File: src/rtl/relu_arbiter_pkg.sv
`default_nettype none
// ============================================================================
//  Module      : relu_arbiter_pkg
//  Description : Shared field widths, FSM state encoding and operand/result
//                record types for the RELU arbiter and its picker.
//  Revision    : 1.0 - initial release
// ============================================================================
//  Contents
//    EXP_IN_W / MAN_IN_W / FLT_IN_W : operand field widths (1+6+12 = 19)
//    EXP_OUT_W / MAN_OUT_W          : result field widths  (1+5+6  = 12)
//    CNT_W                          : latency counter width (0..7 cycles)
//    S_IDLE / S_WAIT / S_RESULT     : FSM state encoding
//    operand_t / result_t           : packed float records
// ============================================================================
package relu_arbiter_pkg;

  localparam int EXP_IN_W  = 6;
  localparam int MAN_IN_W  = 12;
  localparam int EXP_OUT_W = 5;
  localparam int MAN_OUT_W = 6;
  localparam int FLT_IN_W  = 1 + EXP_IN_W + MAN_IN_W;

  // Wide enough for the largest supported RELU latency (7).
  localparam int CNT_W = 3;

  typedef logic [1:0] state_t;

  localparam state_t S_IDLE   = 2'd0;
  localparam state_t S_WAIT   = 2'd1;
  localparam state_t S_RESULT = 2'd2;

  typedef struct packed {
    logic                sign;
    logic [EXP_IN_W-1:0] exponent;
    logic [MAN_IN_W-1:0] mantissa;
  } operand_t;

  typedef struct packed {
    logic                 sign;
    logic [EXP_OUT_W-1:0] exponent;
    logic [MAN_OUT_W-1:0] mantissa;
  } result_t;

endpackage : relu_arbiter_pkg
`default_nettype wire

File: src/rtl/relu_arbiter_rr_picker.sv
`default_nettype none
// ============================================================================
//  Module      : relu_arbiter_rr_picker
//  Description : Combinational round-robin picker. Returns the first asserted
//                request found when searching ptr, ptr+1, ... modulo NUM_REQ.
//  Revision    : 1.0 - initial release
// ============================================================================
//  Ports
//    req_valid    in   NUM_REQ  per-requester request
//    ptr          in   ID_W     highest-priority index for this search
//    grant_onehot out  NUM_REQ  one-hot grant, all zero when nothing requests
//    grant_idx    out  ID_W     binary index of the grant (0 when none)
//    any_valid    out  1        at least one request is asserted
// ============================================================================
module relu_arbiter_rr_picker
  import relu_arbiter_pkg::*;
#(
  parameter int NUM_REQ = 4,
  parameter int ID_W    = 2
) (
  input  logic [NUM_REQ-1:0] req_valid,
  input  logic [ID_W-1:0]    ptr,
  output logic [NUM_REQ-1:0] grant_onehot,
  output logic [ID_W-1:0]    grant_idx,
  output logic               any_valid
);

  logic [ID_W-1:0] cand_idx;

  // Walk the search order from the farthest offset back to offset 0, so the
  // last hit written is the one closest to ptr.
  always_comb begin
    grant_onehot = '0;
    grant_idx    = '0;
    any_valid    = 1'b0;
    cand_idx     = '0;
    for (int k = NUM_REQ - 1; k >= 0; k--) begin
      cand_idx = ID_W'((int'(ptr) + k) % NUM_REQ);
      if (req_valid[cand_idx]) begin
        grant_onehot           = '0;
        grant_onehot[cand_idx] = 1'b1;
        grant_idx              = cand_idx;
        any_valid              = 1'b1;
      end
    end
  end

endmodule : relu_arbiter_rr_picker
`default_nettype wire

File: src/rtl/relu_arbiter.sv
`default_nettype none
// ============================================================================
//  Module      : relu_arbiter
//  Description : Shares one registered RELU unit among NUM_REQ requesters.
//                Round-robin grant in IDLE, operand held for the RELU latency
//                in WAIT, tagged result offered on a valid/ready port in
//                RESULT.
//  Revision    : 1.0 - initial release
// ============================================================================
//  Ports
//    Clock            in   1            rising-edge clock
//    ResetN           in   1            asynchronous active-low reset
//    ReqValid         in   NUM_REQ      per-requester operand valid
//    ReqReady         out  NUM_REQ      one-hot accept (IDLE only)
//    ReqData          in   NUM_REQ*19   slice i = {sign, exp[5:0], mant[11:0]}
//    ReluSign         out  1            operand sign to RELU
//    ReluExponent     out  6            operand exponent to RELU
//    ReluMantissa     out  12           operand mantissa to RELU
//    ReluSignOut      in   1            RELU result sign
//    ReluExponentOut  in   5            RELU result exponent
//    ReluMantissaOut  in   6            RELU result mantissa
//    OutValid         out  1            result valid
//    OutReady         in   1            consumer accepts result
//    OutId            out  ID_W         requester index of the result
//    OutSign          out  1            result sign
//    OutExponent      out  5            result exponent
//    OutMantissa      out  6            result mantissa
//    Busy             out  1            FSM is not in IDLE
// ============================================================================
module relu_arbiter
  import relu_arbiter_pkg::*;
#(
  parameter int NUM_REQ      = 4,
  parameter int ID_W         = $clog2(NUM_REQ),
  parameter int RELU_LATENCY = 1
) (
  input  logic                          Clock,
  input  logic                          ResetN,
  input  logic [NUM_REQ-1:0]            ReqValid,
  output logic [NUM_REQ-1:0]            ReqReady,
  input  logic [NUM_REQ*FLT_IN_W-1:0]   ReqData,
  output logic                          ReluSign,
  output logic [EXP_IN_W-1:0]           ReluExponent,
  output logic [MAN_IN_W-1:0]           ReluMantissa,
  input  logic                          ReluSignOut,
  input  logic [EXP_OUT_W-1:0]          ReluExponentOut,
  input  logic [MAN_OUT_W-1:0]          ReluMantissaOut,
  output logic                          OutValid,
  input  logic                          OutReady,
  output logic [ID_W-1:0]               OutId,
  output logic                          OutSign,
  output logic [EXP_OUT_W-1:0]          OutExponent,
  output logic [MAN_OUT_W-1:0]          OutMantissa,
  output logic                          Busy
);

  // --------------------------------------------------------------------------
  // State and datapath registers
  // --------------------------------------------------------------------------
  state_t          state_q,     state_d;
  logic [ID_W-1:0] ptr_q,       ptr_d;
  logic [CNT_W-1:0] cnt_q,      cnt_d;
  operand_t        operand_q,   operand_d;
  result_t         result_q,    result_d;
  logic [ID_W-1:0] out_id_q,    out_id_d;
  logic            out_valid_q, out_valid_d;

  // Picker outputs
  logic [NUM_REQ-1:0] grant_onehot;
  logic [ID_W-1:0]    grant_idx;
  logic               any_valid;

  relu_arbiter_rr_picker #(
    .NUM_REQ (NUM_REQ),
    .ID_W    (ID_W)
  ) u_picker (
    .req_valid    (ReqValid),
    .ptr          (ptr_q),
    .grant_onehot (grant_onehot),
    .grant_idx    (grant_idx),
    .any_valid    (any_valid)
  );

  // --------------------------------------------------------------------------
  // State register
  // --------------------------------------------------------------------------
  always_ff @(posedge Clock or negedge ResetN) begin
    if (!ResetN) begin
      state_q     <= S_IDLE;
      ptr_q       <= '0;
      cnt_q       <= '0;
      operand_q   <= '0;
      result_q    <= '0;
      out_id_q    <= '0;
      out_valid_q <= 1'b0;
    end else begin
      state_q     <= state_d;
      ptr_q       <= ptr_d;
      cnt_q       <= cnt_d;
      operand_q   <= operand_d;
      result_q    <= result_d;
      out_id_q    <= out_id_d;
      out_valid_q <= out_valid_d;
    end
  end

  // --------------------------------------------------------------------------
  // Next-state and datapath load logic
  // --------------------------------------------------------------------------
  always_comb begin
    state_d     = state_q;
    ptr_d       = ptr_q;
    cnt_d       = cnt_q;
    operand_d   = operand_q;
    result_d    = result_q;
    out_id_d    = out_id_q;
    out_valid_d = out_valid_q;

    case (state_q)
      S_IDLE: begin
        // ReqReady is the picker's one-hot grant, so any asserted request
        // means the granted requester completes its handshake this cycle.
        if (any_valid) begin
          operand_d = operand_t'(ReqData[int'(grant_idx)*FLT_IN_W +: FLT_IN_W]);
          out_id_d  = grant_idx;
          ptr_d     = (grant_idx == ID_W'(NUM_REQ - 1)) ? '0 : grant_idx + 1'b1;
          cnt_d     = CNT_W'(RELU_LATENCY);
          state_d   = S_WAIT;
        end
      end

      S_WAIT: begin
        // Counting down from RELU_LATENCY to 0 gives LATENCY+1 WAIT cycles;
        // the RELU output is sampled on the cycle the count reaches zero.
        if (cnt_q != '0) begin
          cnt_d = cnt_q - 1'b1;
        end else begin
          result_d    = '{sign:     ReluSignOut,
                          exponent: ReluExponentOut,
                          mantissa: ReluMantissaOut};
          out_valid_d = 1'b1;
          state_d     = S_RESULT;
        end
      end

      S_RESULT: begin
        // Return to IDLE only; the next grant is made from IDLE, never in the
        // same cycle as the result handshake.
        if (OutReady) begin
          out_valid_d = 1'b0;
          state_d     = S_IDLE;
        end
      end

      default: begin
        state_d = S_IDLE;
      end
    endcase
  end

  // --------------------------------------------------------------------------
  // Output logic
  // --------------------------------------------------------------------------
  always_comb begin
    ReqReady = '0;
    Busy     = (state_q != S_IDLE);
    if (state_q == S_IDLE) begin
      ReqReady = grant_onehot;
    end
  end

  // RELU sees the held operand continuously so any pipeline depth up to the
  // configured latency observes a stable input.
  assign ReluSign     = operand_q.sign;
  assign ReluExponent = operand_q.exponent;
  assign ReluMantissa = operand_q.mantissa;

  assign OutValid    = out_valid_q;
  assign OutId       = out_id_q;
  assign OutSign     = result_q.sign;
  assign OutExponent = result_q.exponent;
  assign OutMantissa = result_q.mantissa;

endmodule : relu_arbiter
`default_nettype wire

File: config.mk
export PLATFORM = ihp-sg13g2
export DESIGN_NAME = relu_arbiter
export DESIGN_NICKNAME = d
export VERILOG_FILES = /design/src/rtl/relu_arbiter_pkg.sv /design/src/rtl/relu_arbiter_rr_picker.sv /design/src/rtl/relu_arbiter.sv
export SDC_FILE = /design/constraint.sdc
export NUM_CORES = 1
export LEC_CHECK = 0
export BUFFER_PORTS_ARGS = -buffer_cell sg13g2_buf_4
export CAP_MARGIN = 0
export CELL_PAD_IN_SITES_DETAIL_PLACEMENT = 0
export CELL_PAD_IN_SITES_GLOBAL_PLACEMENT = 1
export CORE_MARGIN = 24
export CORE_UTILIZATION = 40
export DETAILED_ROUTE_END_ITERATION = 16
export HOLD_SLACK_MARGIN = 0.08
export PLACE_DENSITY = 0.95
export RECOVER_POWER = 25
export SLEW_MARGIN = 20
export SYNTH_ARGS = -nofsm -noshare
export SYNTH_HDL_FRONTEND = slang
export SYNTH_SLANG_ARGS = --single-unit
File: constraint.sdc
create_clock -name Clock -period 2.9 [get_ports Clock]
set_input_delay 0.87 -clock Clock [delete_from_list [all_inputs] [get_ports Clock]]
set_output_delay 0.87 -clock Clock [all_outputs]
set_load 0.05 [all_outputs]
* Word-level counts from Yosys, hierarchy flattened
Index checks and enable logic that the tools add are counted.
Word-level totals: register bits 41, bits in latches 0, memory bits (writable) 0, memory bits (read-only) 0, bits of input ports 95, output and inout bits 39, memories 0
Operators by class: add/subtract/negate cells 5, multiply operators 1, div/mod/pow operators 0, $lt $le $gt $ge 8, equality and inequality tests 7, shift-type cells 1, multiplexer cells 40, bitwise gates (word level) 1, reductions and logical operators 14
Operator list (number):
- variable part select 76 x 8 -> 19 bit | 1
- 2-to-1 mux 4 bit | 5
- 2-to-1 mux 2 bit | 8
- 2-to-1 mux 1 bit | 14
- less-than comparator 2 x 3 -> 1 bit, second input constant | 4
- AND reduction 3 bit | 3
- binary-select mux 1 bit (select 2 bit) | 4
- demux 1 bit (select 2 bit) | 4
- >= comparator 2 x 1 -> 1 bit, second input constant | 4
- != test 2 bit, second input constant | 4
- multiplier 2 x 5 -> 7 bit, second input constant | 1
- 2-to-1 mux 3 bit | 2
- case mux 2 bit (3 select lines) | 1
- case mux 3 bit (2 select lines) | 1
- nonzero test 2 bit | 3
- adder 2 x 1 -> 2 bit, second input constant | 2
- adder 2 bit, second input constant | 2
- equality test 2 bit, second input constant | 2
- logical AND 1 bit | 4
- AND reduction 2 bit | 2
- nonzero test 3 bit | 1
- subtractor 3 x 1 -> 3 bit, second input constant | 1
- equality test 2 x 1 -> 1 bit, second input constant | 1
- logical NOT 2 bit | 1
- other kinds (2) | 2

* Logic depth before layout (Yosys ltp)
Gate-level depths: netlist of the first run.
depth after elaboration 10, depth in mapped cells 8, depth with buffers taken out 6

* Cells and area by module
A second synthesis of the first run with hierarchy kept.
Second synthesis, totals: cell total of the unflattened synthesis 172, area, all modules 4144.0 µm²
Modules (own cells, without submodules):
- relu_arbiter | times used 1, cells an instance 138, area each 3830.2 µm², sequential area each 2008.5 µm²
- relu_arbiter_rr_picker | times used 1, cells an instance 34, area each 313.9 µm², sequential area each 0.0 µm²

* Worst setup path after synthesis of the first run
OpenSTA, ideal clock, no wires.
kind in2out, start input port ReqValid[0], end output port ReqReady[3], data arrival time 1437 ps, data required time 2030 ps, slack 593 ps, cell stages on the path 4, buffers on the path 0, cells stage by stage mux2_1 -> a21oi_1 -> inv_1 -> a21oi_1
On the way: word-level cells in the longest chain between the ends 7, elaborated cells on any way between the ends 13, those cells by class 13 x mux
RTL lines:
- start: declaration | RTL line relu_arbiter.sv:39 | input logic [NUM_REQ-1:0] ReqValid,
- binary-select mux 1 bit (select 2 bit) | RTL line relu_arbiter_rr_picker.sv:39 | if (req_valid[cand_idx]) begin
- 2-to-1 mux 1 bit (not written as such) | RTL line relu_arbiter_rr_picker.sv:39
- 2-to-1 mux 4 bit (3 in a row) | RTL line relu_arbiter_rr_picker.sv:39
- 2-to-1 mux 4 bit * | RTL line relu_arbiter_rr_picker.sv:39
- 2-to-1 mux 4 bit * | RTL line relu_arbiter.sv:167 | if (state_q == S_IDLE) begin
- end: declaration | RTL line relu_arbiter.sv:40 | output logic [NUM_REQ-1:0] ReqReady,
Mark *: on every way between the ends. The rest lies on a longest branch, timed or not. The select of a mux whose other input is x is not followed.

* Final worst setup path of the first run
start input port ReqValid[2], end output port ReqReady[0]
The elaborated chain is that of the path after synthesis.

==> flow_metrics.env, run 1 <==
export IMPL_crit_fanout=8
export IMPL_outcome="finished clean"
export IMPL_area_sequential_um2=2009
export IMPL_synth_xor_area_frac=0
export IMPL_min_path_type="flip-flop to flip-flop"
export IMPL_r2r_cells=7
export IMPL_antenna_found_initial=0
export IMPL_die_w_um=158.7
export IMPL_setup_ws_ns=0.5366
export IMPL_p_leak_uw=0.3555
export IMPL_muxShareOfSynthArea=0.04811
export IMPL_h_tree_depth=3
export IMPL_synth_comb_area_leader="simple AND/OR/NAND/NOR gates"
export IMPL_critPathLaunchType="input pin"
export IMPL_finish_utilization=0.5891
export IMPL_hold_depth=2
export IMPL_synth_most_common_cell="o21ai_1"
export IMPL_grt_pass1_vias=3052
export IMPL_endpoint_kind="output pin"
export IMPL_cts_tree="built"
export IMPL_cts_sinks=41
export IMPL_netlist_area_leader_share=0.4097
export IMPL_place_congestion=0.5823
export IMPL_start_util=0.4196
export IMPL_ys_types=30
export IMPL_dr_total_vias=2885
export IMPL_place_ws_ns=0.5136
export IMPL_ys_top_cells_by_area="dfrbpq_1 41%, o21ai_1 8.5%, nand3_1 7.0%"
export IMPL_antenna_cells=0
export IMPL_clockBufferDepth=2
export IMPL_io_pins=134
export IMPL_relSlewSlack=0.8335
export IMPL_timing_fmax_mhz=423.1
export IMPL_drive_above_1_share=0.3177
export IMPL_hold_viol=0
export IMPL_avgSynthCellArea_um2=16.18
export IMPL_min_period_over_period=0.8149
export IMPL_clock_latency_ns=0.23
export IMPL_hold_path_startpoint="ReluMantissa[2]"
export IMPL_postRouteAntennaNets=0
export IMPL_wl_per_cell_um=31.35
export IMPL_grtUsageTotal=0.07727
export IMPL_drv_fanout=0
export IMPL_crit_type="input pin to output pin"
export IMPL_die_area_um2=25190
export IMPL_ys_warn_count=1
export IMPL_finalSetupTns_ns=0
export IMPL_n_tap_cell=0
export IMPL_drtPass1Iterations=4
export IMPL_drv_cap=0
export IMPL_root_buffer="buf_4"
export IMPL_routed_wl_mm=14.70
export IMPL_io_buffers=133
export IMPL_cp_required_ns=2.03
export IMPL_viasPerCell=6.151
export IMPL_ir_drop_v=0.005831
export IMPL_seq_area_frac_synth=0.4097
export IMPL_cts_repair_resized=0
export IMPL_worstPathArrival_ns=1.49
export IMPL_drc=0
export IMPL_row_count=28
export IMPL_rsz0062_at_grt="false"
export IMPL_syn_nets=398
export IMPL_rr_startpoint="ptr_q[1]"
export IMPL_finClkSkew_ns=0.006145
export IMPL_synth_simple_area_share=0.2309
export IMPL_die_h_um=158.7
export IMPL_multi_input_area_um2=2390
export IMPL_drt_iter0_drc=173
export IMPL_powerDensity_nw_per_um2=456.6
export IMPL_synth_top_cells_by_count="46 x o21ai_1, 41 x dfrbpq_1, 38 x nand3_1, 27 x a21oi_1, 19 x a221oi_1"
export IMPL_core_um2=11680
export IMPL_synth_compound_area_frac=0.2091
export IMPL_overflow=0
export IMPL_slew_violations=0
export IMPL_syn_inst=303
export IMPL_worstMarginPinSlew_ns=0.4175
export IMPL_ys_flop_type="dfrbpq_1"
export IMPL_clkTransAtPathRegs_ns=0.04
export IMPL_dp_hpwl_mm=12.42
export IMPL_cts_setup_buffers=0
export IMPL_setup_viol=0
export IMPL_grt_pass1_wl_mm=21.86
export IMPL_hold_buffers=0
export IMPL_area_growth_pct=40.41
export IMPL_finalNetCount=559
export IMPL_timing_final_crit_period_ns=2.363
export IMPL_startpoint="ReqValid[2]"
export IMPL_grt_max_degree=9
export IMPL_synth_largest_area_cell="dfrbpq_1"
export IMPL_syn_area_um2=4903
export IMPL_fill_cells=626
export IMPL_cts_made_buffers=9
export IMPL_ys_seq_elements=41
[registers in the layout, indices dropped and copies added, names as in the netlist, 2 cells and up]
name          cells
OutExponent       5
OutId             2
OutMantissa       6
ReluExponent      6
ReluMantissa     12
cnt_q             3
ptr_q             2
state_q           2
[metal layers]
layer   wire [um]  global-route usage
Metal4        353            0.002976
Metal5          0                   0
Metal3       7067              0.1323
Metal2       7282              0.1787
[logic make-up after synthesis]
group / Yosys count
AND/OR/NAND/NOR: 114
AO/OA/AOI/OAI: 99
flip-flops: 41
multiplexers: 13
buffers and inverters: 36
[worst paths after layout]
path,slack [ns],end
worst min-delay path,0.31,ReluMantissa[2]
worst max register to register,1.26,ReluExponent[4]
worst min register to register,0.31,ReluMantissa[2]
worst max-delay path,0.54,ReqReady[0]
max in group asynchronous,1.42,ReluExponent[0]
min in group asynchronous,0.90,OutMantissa[3]
[layout make-up]
class | count | area share
Timing Repair Buffer | 179 | 0.3305
Inverter | 7 | 0.006062
Clock buffer | 9 | 0.01898
Sequential cell | 41 | 0.2918
Multi-Input combinational cell | 226 | 0.3471
Clock inverter | 7 | 0.005535
[per-stage QoR]
stage,total power (uW),std cells,area (um^2),hold WS (ns)
global route,3318,469,6884,0.3341
CTS,3159,469,6895,0.3146
global placement,2864,453,6726,0.2953
finish,3143,469,6884,0.3146
detailed placement,2895,453,6726,0.3004
floorplan,2382,303,4903,0.2777
[cells in the final DEF (no fill, tap or decap), types with 8 or more instances in the layout]
| cell | instances |
|---|---|
| a21oi_1 | 27 |
| a221oi_1 | 19 |
| and2_1 | 18 |
| buf_1 | 43 |
| buf_4 | 142 |
| dfrbpq_1 | 41 |
| inv_1 | 12 |
| mux2_1 | 13 |
| nand2b_1 | 8 |
| nand3_1 | 38 |
| o21ai_1 | 46 |
| or3_1 | 18 |
[worst max-delay path, stage by stage]
cell	delay [ns]
buf_4	0.08
nor2_1	0.12
a21oi_1	0.06
o21ai_1	0.11
and3_1	0.14
buf_4	0.12
[power by group]
part           switching [uW]  total, uW  internal [uW]
combinational             971       1650            682
sequential                102       1230           1130
clock                     140        261            121
No activity file was read; power rests on OpenSTA's default activity.
==> run 2, diff against run 1 <==
Settings changed: ABC_AREA set to 1, CORE_UTILIZATION 40 to 36, PLACE_DENSITY 0.95 to 0.92.
Clock period 2.9 ns to 2.5 ns, I/O delays scaled along.
==> run 2 against run 1 <==
  * Synthesized cell count up 15%
  * Clock-buffer cell count is the same
  * Non-clock buffer count decreased by 11
  * Core utilization fell by 3.6 points
  * Critical path type unchanged
==> flow_metrics.env, run 2 <==
export IMPL_hold_buffers=0
export IMPL_row_count=29
export IMPL_finish_utilization=0.5535
export IMPL_rr_startpoint="ptr_q[0]"
export IMPL_worstMarginPinSlew_ns=0.2867
export IMPL_path_depth=12
export IMPL_seq_area_frac_synth=0.4220
export IMPL_outcome="finished clean"
export IMPL_cp_required_ns=1.75
export IMPL_antenna_found_initial=0
export IMPL_min_path_type="flip-flop to flip-flop"
export IMPL_die_h_um=163.0
export IMPL_dr_total_vias=2671
export IMPL_worstPathArrival_ns=1.65
export IMPL_synth_top_cells_by_count="72 x nand2_1, 59 x nand3_1, 50 x nand2b_1, 41 x dfrbpq_1, 29 x inv_1"
export IMPL_min_period_over_period=0.9618
export IMPL_finClkSkew_ns=0.004318
export IMPL_setup_viol=0
export IMPL_start_util=0.3784
export IMPL_clock_latency_ns=0.22
export IMPL_clkTransAtPathRegs_ns=0.04
export IMPL_postRouteAntennaNets=0
export IMPL_drtPass1Iterations=4
export IMPL_root_buffer="buf_4"
export IMPL_core_um2=12580
export IMPL_synth_compound_area_frac=0.04918
export IMPL_relSlewSlack=0.8857
export IMPL_crit_buf_inv=3
export IMPL_netlist_area_leader_share=0.4220
export IMPL_viasPerCell=5.156
export IMPL_drv_fanout=0
export IMPL_grt_pass1_wl_mm=20.20
export IMPL_rsz0062_at_grt="true"
export IMPL_ys_warn_count=1
export IMPL_synth_comb_area_leader="simple AND/OR/NAND/NOR gates"
export IMPL_cts_tree="built"
export IMPL_crit_fanout=4
export IMPL_hold_slack_ns=0.2771
export IMPL_ys_types=25
export IMPL_antenna_cells=0
export IMPL_synth_largest_area_cell="dfrbpq_1"
export IMPL_path_common_cell="nand2_1"
export IMPL_timing_final_crit_period_ns=2.404
export IMPL_final_common_cell="buf_4"
export IMPL_syn_area_um2=4759
export IMPL_ys_flop_type="dfrbpq_1"
export IMPL_timing_fmax_mhz=415.9
export IMPL_h_tree_depth=3
export IMPL_dp_hpwl_mm=11.32
export IMPL_syn_nets=443
export IMPL_die_w_um=163.0
export IMPL_setup_worst_path_end="ReqReady[1]"
export IMPL_slew_violations=0
export IMPL_path_cells="buf_4 -> nand2_1 -> nand2_1 -> nand2_2 -> nand2_2 -> nand2_1 -> nand2_1 -> nand4_1 -> a21oi_1 -> nand2_1 -> inv_2 -> buf_8"
export IMPL_reg2reg_slack_ns=0.62
export IMPL_synth_xor_area_frac=0.006100
export IMPL_synth_most_common_cell="nand2_1"
export IMPL_n_tap_cell=0
export IMPL_grt_max_degree=9
export IMPL_syn_inst=348
export IMPL_die_area_um2=26560
export IMPL_finalNetCount=608
export IMPL_startpoint="ReqValid[3]"
export IMPL_critPathLaunchType="input pin"
export IMPL_drc=0
export IMPL_drt_iter0_drc=106
export IMPL_largest_register_ffs=12
export IMPL_cts_made_buffers=9
export IMPL_ys_top_cells_by_area="dfrbpq_1 42%, nand3_1 11%, nand2_1 11%"
export IMPL_wl_per_cell_um=25.34
export IMPL_drive_above_1_share=0.3224
export IMPL_final_cell_mix="138 x buf_4, 66 x nand2_1, 59 x nand3_1"
export IMPL_clockBufferDepth=2
export IMPL_avgSynthCellArea_um2=13.68
export IMPL_io_pins=134
export IMPL_critical_path_top_delay_family="simple AND/OR/NAND/NOR gates"
export IMPL_synth_simple_area_share=0.3942
export IMPL_hold_viol=0
export IMPL_io_buffers=133
export IMPL_routed_wl_mm=13.13
export IMPL_area_growth_pct=46.24
export IMPL_overflow=0
export IMPL_place_congestion=0.5966
export IMPL_crit_type="input pin to output pin"
export IMPL_endpoint_kind="output pin"
export IMPL_grt_pass1_vias=2950
export IMPL_cts_sinks=41
export IMPL_fill_cells=739
export IMPL_ys_seq_elements=41
export IMPL_grtUsageTotal=0.06878
export IMPL_slowest_stage="nand4_1"
export IMPL_r2r_cells=14
export IMPL_cpPeakStageDelay_ns=0.12
export IMPL_r2r_end="ReluSign"
export IMPL_muxShareOfSynthArea=0.04575
export IMPL_drv_cap=0
==> run 2: what timing repair did <==
item | 4_1_cts | 5_1_grt
setup buffers | 0 | 0
setup endpoints to repair | 0 | 3
gates resized for setup | 0 | 13
==> run 2: layout make-up <==
cell class / instances / area [um^2] / share of cell area
clock buffer: 9 / 130.6 / 0.01877
clock inverter: 7 / 38.10 / 0.005474
inverter: 32 / 185.1 / 0.02659
multi-input combinational: 261 / 2390 / 0.3433
sequential: 41 / 2009 / 0.2886
timing repair buffer: 168 / 2208 / 0.3173
==> run 2: per-layer routing <==
| layer | track usage | routed length (um) |
|---|---|---|
| Metal5 | 0 | 0 |
| Metal4 | 0 | 118 |
| Metal3 | 0.1214 | 6332 |
| Metal2 | 0.1572 | 6676 |
==> run 2: cell families (layout without fill, tap and decap cells) <==
logic type | after synthesis | after routing
compound gates | 24 | 24
xor+xnor | 2 | 2
buf+inv | 46 | 216
flops | 41 | 41
mux | 12 | 12
simple gates | 223 | 223
==> run 2: worst min path at each step <==
stage               startpoint        to  slack (ns)  cells after the start
floorplan             cnt_q[2]  cnt_q[2]        0.25                      2
global placement      cnt_q[2]  cnt_q[2]        0.26                      2
detailed placement    cnt_q[2]  cnt_q[2]        0.27                      2
CTS                   cnt_q[2]  cnt_q[2]        0.28                      2
global route          cnt_q[2]  cnt_q[2]        0.30                      2
finish                cnt_q[2]  cnt_q[2]        0.28                      2
==> run 2: worst register-to-register path, delay by kind of cell, from the launching register on <==
family / cells / stage delay (ns)
flip-flops: 1 / 0.29
XOR/XNOR: 1 / 0.17
buffers and inverters: 5 / 0.72
AO/OA/AOI/OAI: 1 / 0.09
AND/OR/NAND/NOR: 7 / 0.49
==> run 2: metrics by stage <==
| stage | setup WS (ns) | instances | TNS (ns) | instance area [um^2] |
|---|---|---|---|---|
| floorplan | 0.06476 | 348 | 0 | 4763 |
| detailed placement | 0.06341 | 502 | 0 | 6739 |
| finish | 0.09558 | 518 | 0 | 6960 |
| CTS | 0.05816 | 518 | 0 | 6907 |
| global placement | 0.09837 | 502 | 0 | 6739 |
| global route | -0.009268 | 518 | -0.009268 | 6960 |
Power of run 2 is not shown: default switching activity piles up to over one toggle a cycle in this logic, so the estimate is an artifact.
==> run 3, diff against run 2 <==
Settings changed: CORE_UTILIZATION 36 to 32, PLACE_DENSITY 0.92 to 0.87.
Clock period 2.5 ns to 2.1 ns, I/O delays scaled along.
==> run 3 against run 2 <==
  * Via count up 4.1%
  * Routed wire length up 5.7%
  * First-iteration DRC count up 32%
  * Register-to-register slack worse by 0.38 ns
  * Worst setup slack worse by 0.078 ns
  * Global-route usage down 0.25 points
==> flow_metrics.env, run 3 (synthesis gave the netlist of run 2 again) <==
export IMPL_outcome="finished clean"
export IMPL_worstMarginPinSlew_ns=0.2344
export IMPL_path_cells="buf_4 -> nand2_2 -> nand2_2 -> inv_2 -> nor2_2 -> nor2_2 -> inv_1 -> nor2_2 -> a21oi_2 -> inv_4 -> nor2_2 -> inv_2 -> nor2_2 -> buf_8"
export IMPL_clockBufferDepth=2
export IMPL_hold_path_startpoint="cnt_q[2]"
export IMPL_viasPerCell=5.056
export IMPL_hold_end="cnt_q[2]"
export IMPL_row_count=31
export IMPL_reg2reg_slack_ns=0.24
export IMPL_drive_above_1_share=0.3636
export IMPL_final_common_cell="buf_4"
export IMPL_critPathLaunchType="input pin"
export IMPL_slew_violations=0
export IMPL_clock_latency_ns=0.23
export IMPL_grt_pass1_vias=3050
export IMPL_relSlewSlack=0.9065
export IMPL_slowest_stage="buf_8"
export IMPL_cp_required_ns=1.47
export IMPL_rr_startpoint="ptr_q[0]"
export IMPL_crit_type="input pin to output pin"
export IMPL_dr_total_vias=2781
export IMPL_min_path_type="flip-flop to flip-flop"
export IMPL_hold_depth=2
export IMPL_core_um2=14290
export IMPL_path_common_cell="nor2_2"
export IMPL_overflow=0
export IMPL_finalNetCount=640
export IMPL_root_buffer="buf_4"
export IMPL_critical_path_top_delay_family="simple AND/OR/NAND/NOR gates"
export IMPL_start_util=0.3331
export IMPL_dp_hpwl_mm=11.82
export IMPL_drtPass1Iterations=6
export IMPL_routed_wl_mm=13.88
export IMPL_largest_register_ffs=12
export IMPL_die_w_um=170.0
export IMPL_r2r_end="ReluExponent[5]"
export IMPL_io_buffers=133
export IMPL_timing_fmax_mhz=480.1
export IMPL_cts_sinks=41
export IMPL_cts_tree="built"
export IMPL_metal3_length_mm=6.047
export IMPL_finalSetupTns_ns=0
export IMPL_drv_fanout=0
export IMPL_crit_fanout=3
export IMPL_drv_cap=0
export IMPL_h_tree_depth=3
export IMPL_timing_final_crit_period_ns=2.083
export IMPL_r2r_cells=18
export IMPL_wl_per_cell_um=25.23
export IMPL_place_congestion=0.5671
export IMPL_cts_made_buffers=9
export IMPL_drc=0
export IMPL_antenna_found_initial=0
export IMPL_finClkSkew_ns=0.006354
export IMPL_route_metal4_wl_um=86
export IMPL_min_period_over_period=0.9918
export IMPL_io_pins=134
export IMPL_crit_buf_inv=6
export IMPL_die_h_um=170.0
export IMPL_n_tap_cell=0
export IMPL_endpoint_kind="output pin"
export IMPL_grtUsageTotal=0.06626
export IMPL_antenna_cells=0
export IMPL_hold_buffers=0
export IMPL_rsz0062_at_grt="true"
export IMPL_die_area_um2=28880
export IMPL_postRouteAntennaNets=0
export IMPL_cpPeakStageDelay_ns=0.10
export IMPL_final_cell_mix="136 x buf_4, 60 x buf_1, 59 x nand3_1"
export IMPL_hold_slack_ns=0.2737
export IMPL_setup_viol=0
export IMPL_grt_pass1_wl_mm=21.21
export IMPL_clkTransAtPathRegs_ns=0.04
export IMPL_grt_max_degree=9
export IMPL_hold_viol=0
export IMPL_worstPathArrival_ns=1.45
export IMPL_area_growth_pct=54.40
export IMPL_drt_iter0_drc=140
export IMPL_drt_metal2_wl_mm=7.740
-- run 3: cell count changes in the layout (fill, tap and decap cells not counted), moves of 2 or more --
cell,previous run,this run
a21oi_1,8,6
a21oi_2,1,3
buf_8,3,5
nor2_1,22,20
buf_1,34,60
buf_2,2,7
buf_4,138,136
inv_2,3,9
nand2_1,66,51
inv_1,35,28
nand2_2,10,25
nor2_2,8,10
-- run 3: how the worst max path moves through the flow --
stage / from / endpoint / cells past startpoint
3_5_place_dp: ReqValid[3] / ReqReady[1] / 12
5_1_grt: ReqValid[2] / ReqReady[2] / 14
3_3_place_gp: ReqValid[2] / ReqReady[3] / 13
4_1_cts: ReqValid[2] / ReqReady[3] / 13
6_report: ReqValid[1] / ReqReady[3] / 14
2_1_floorplan: ReqValid[1] / ReqReady[3] / 12
-- run 3: timing repair --
action / 4_1_cts / 5_1_grt
setup buffers: 16 / 2
gates resized for setup: 16 / 12
pin swaps: 5 / 6
endpoints found under the setup margin: 4 / 15
hold endpoints to repair: 0 / 0
-- run 3: worst min-delay path, stage by stage (launching register included) --
cell and delay, ns:
dfrbpq_1 0.18, inv_1 0.03, a21oi_1 0.03
-- run 3: metal layers --
layer | global-route usage | share of wire | vias to the layer above
Metal3 | 0.1045 | 0.44 | 25
Metal5 | 0 | 0 | -
Metal1 | - | - | 1546
Metal4 | 0 | 0.0062 | 0
Metal2 | 0.1674 | 0.56 | 1210
-- run 3: per-stage QoR --
step,worst slack [ns],utilization,instance area [um^2],instances
after floorplan,-0.04427,-,4850,348
after global placement,-0.03635,0.4864,6949,521
after detailed placement,-0.05636,0.4864,6949,521
after CTS,-0.003746,0.5132,7332,553
after global routing,-0.06855,0.5144,7348,550
final,0.01726,0.5144,7348,550
-- run 3: layout make-up --
| class | count | area, um^2 |
|---|---|---|
| Sequential cell | 41 | 2010 |
| Inverter | 32 | 201.4 |
| Clock inverter | 7 | 38.10 |
| Clock buffer | 9 | 130.6 |
| Timing Repair Buffer | 200 | 2506 |
| Fill cell | 857 | 6938 |
| Multi-Input combinational cell | 261 | 2462 |
Power of run 3 is left out for the same reason.
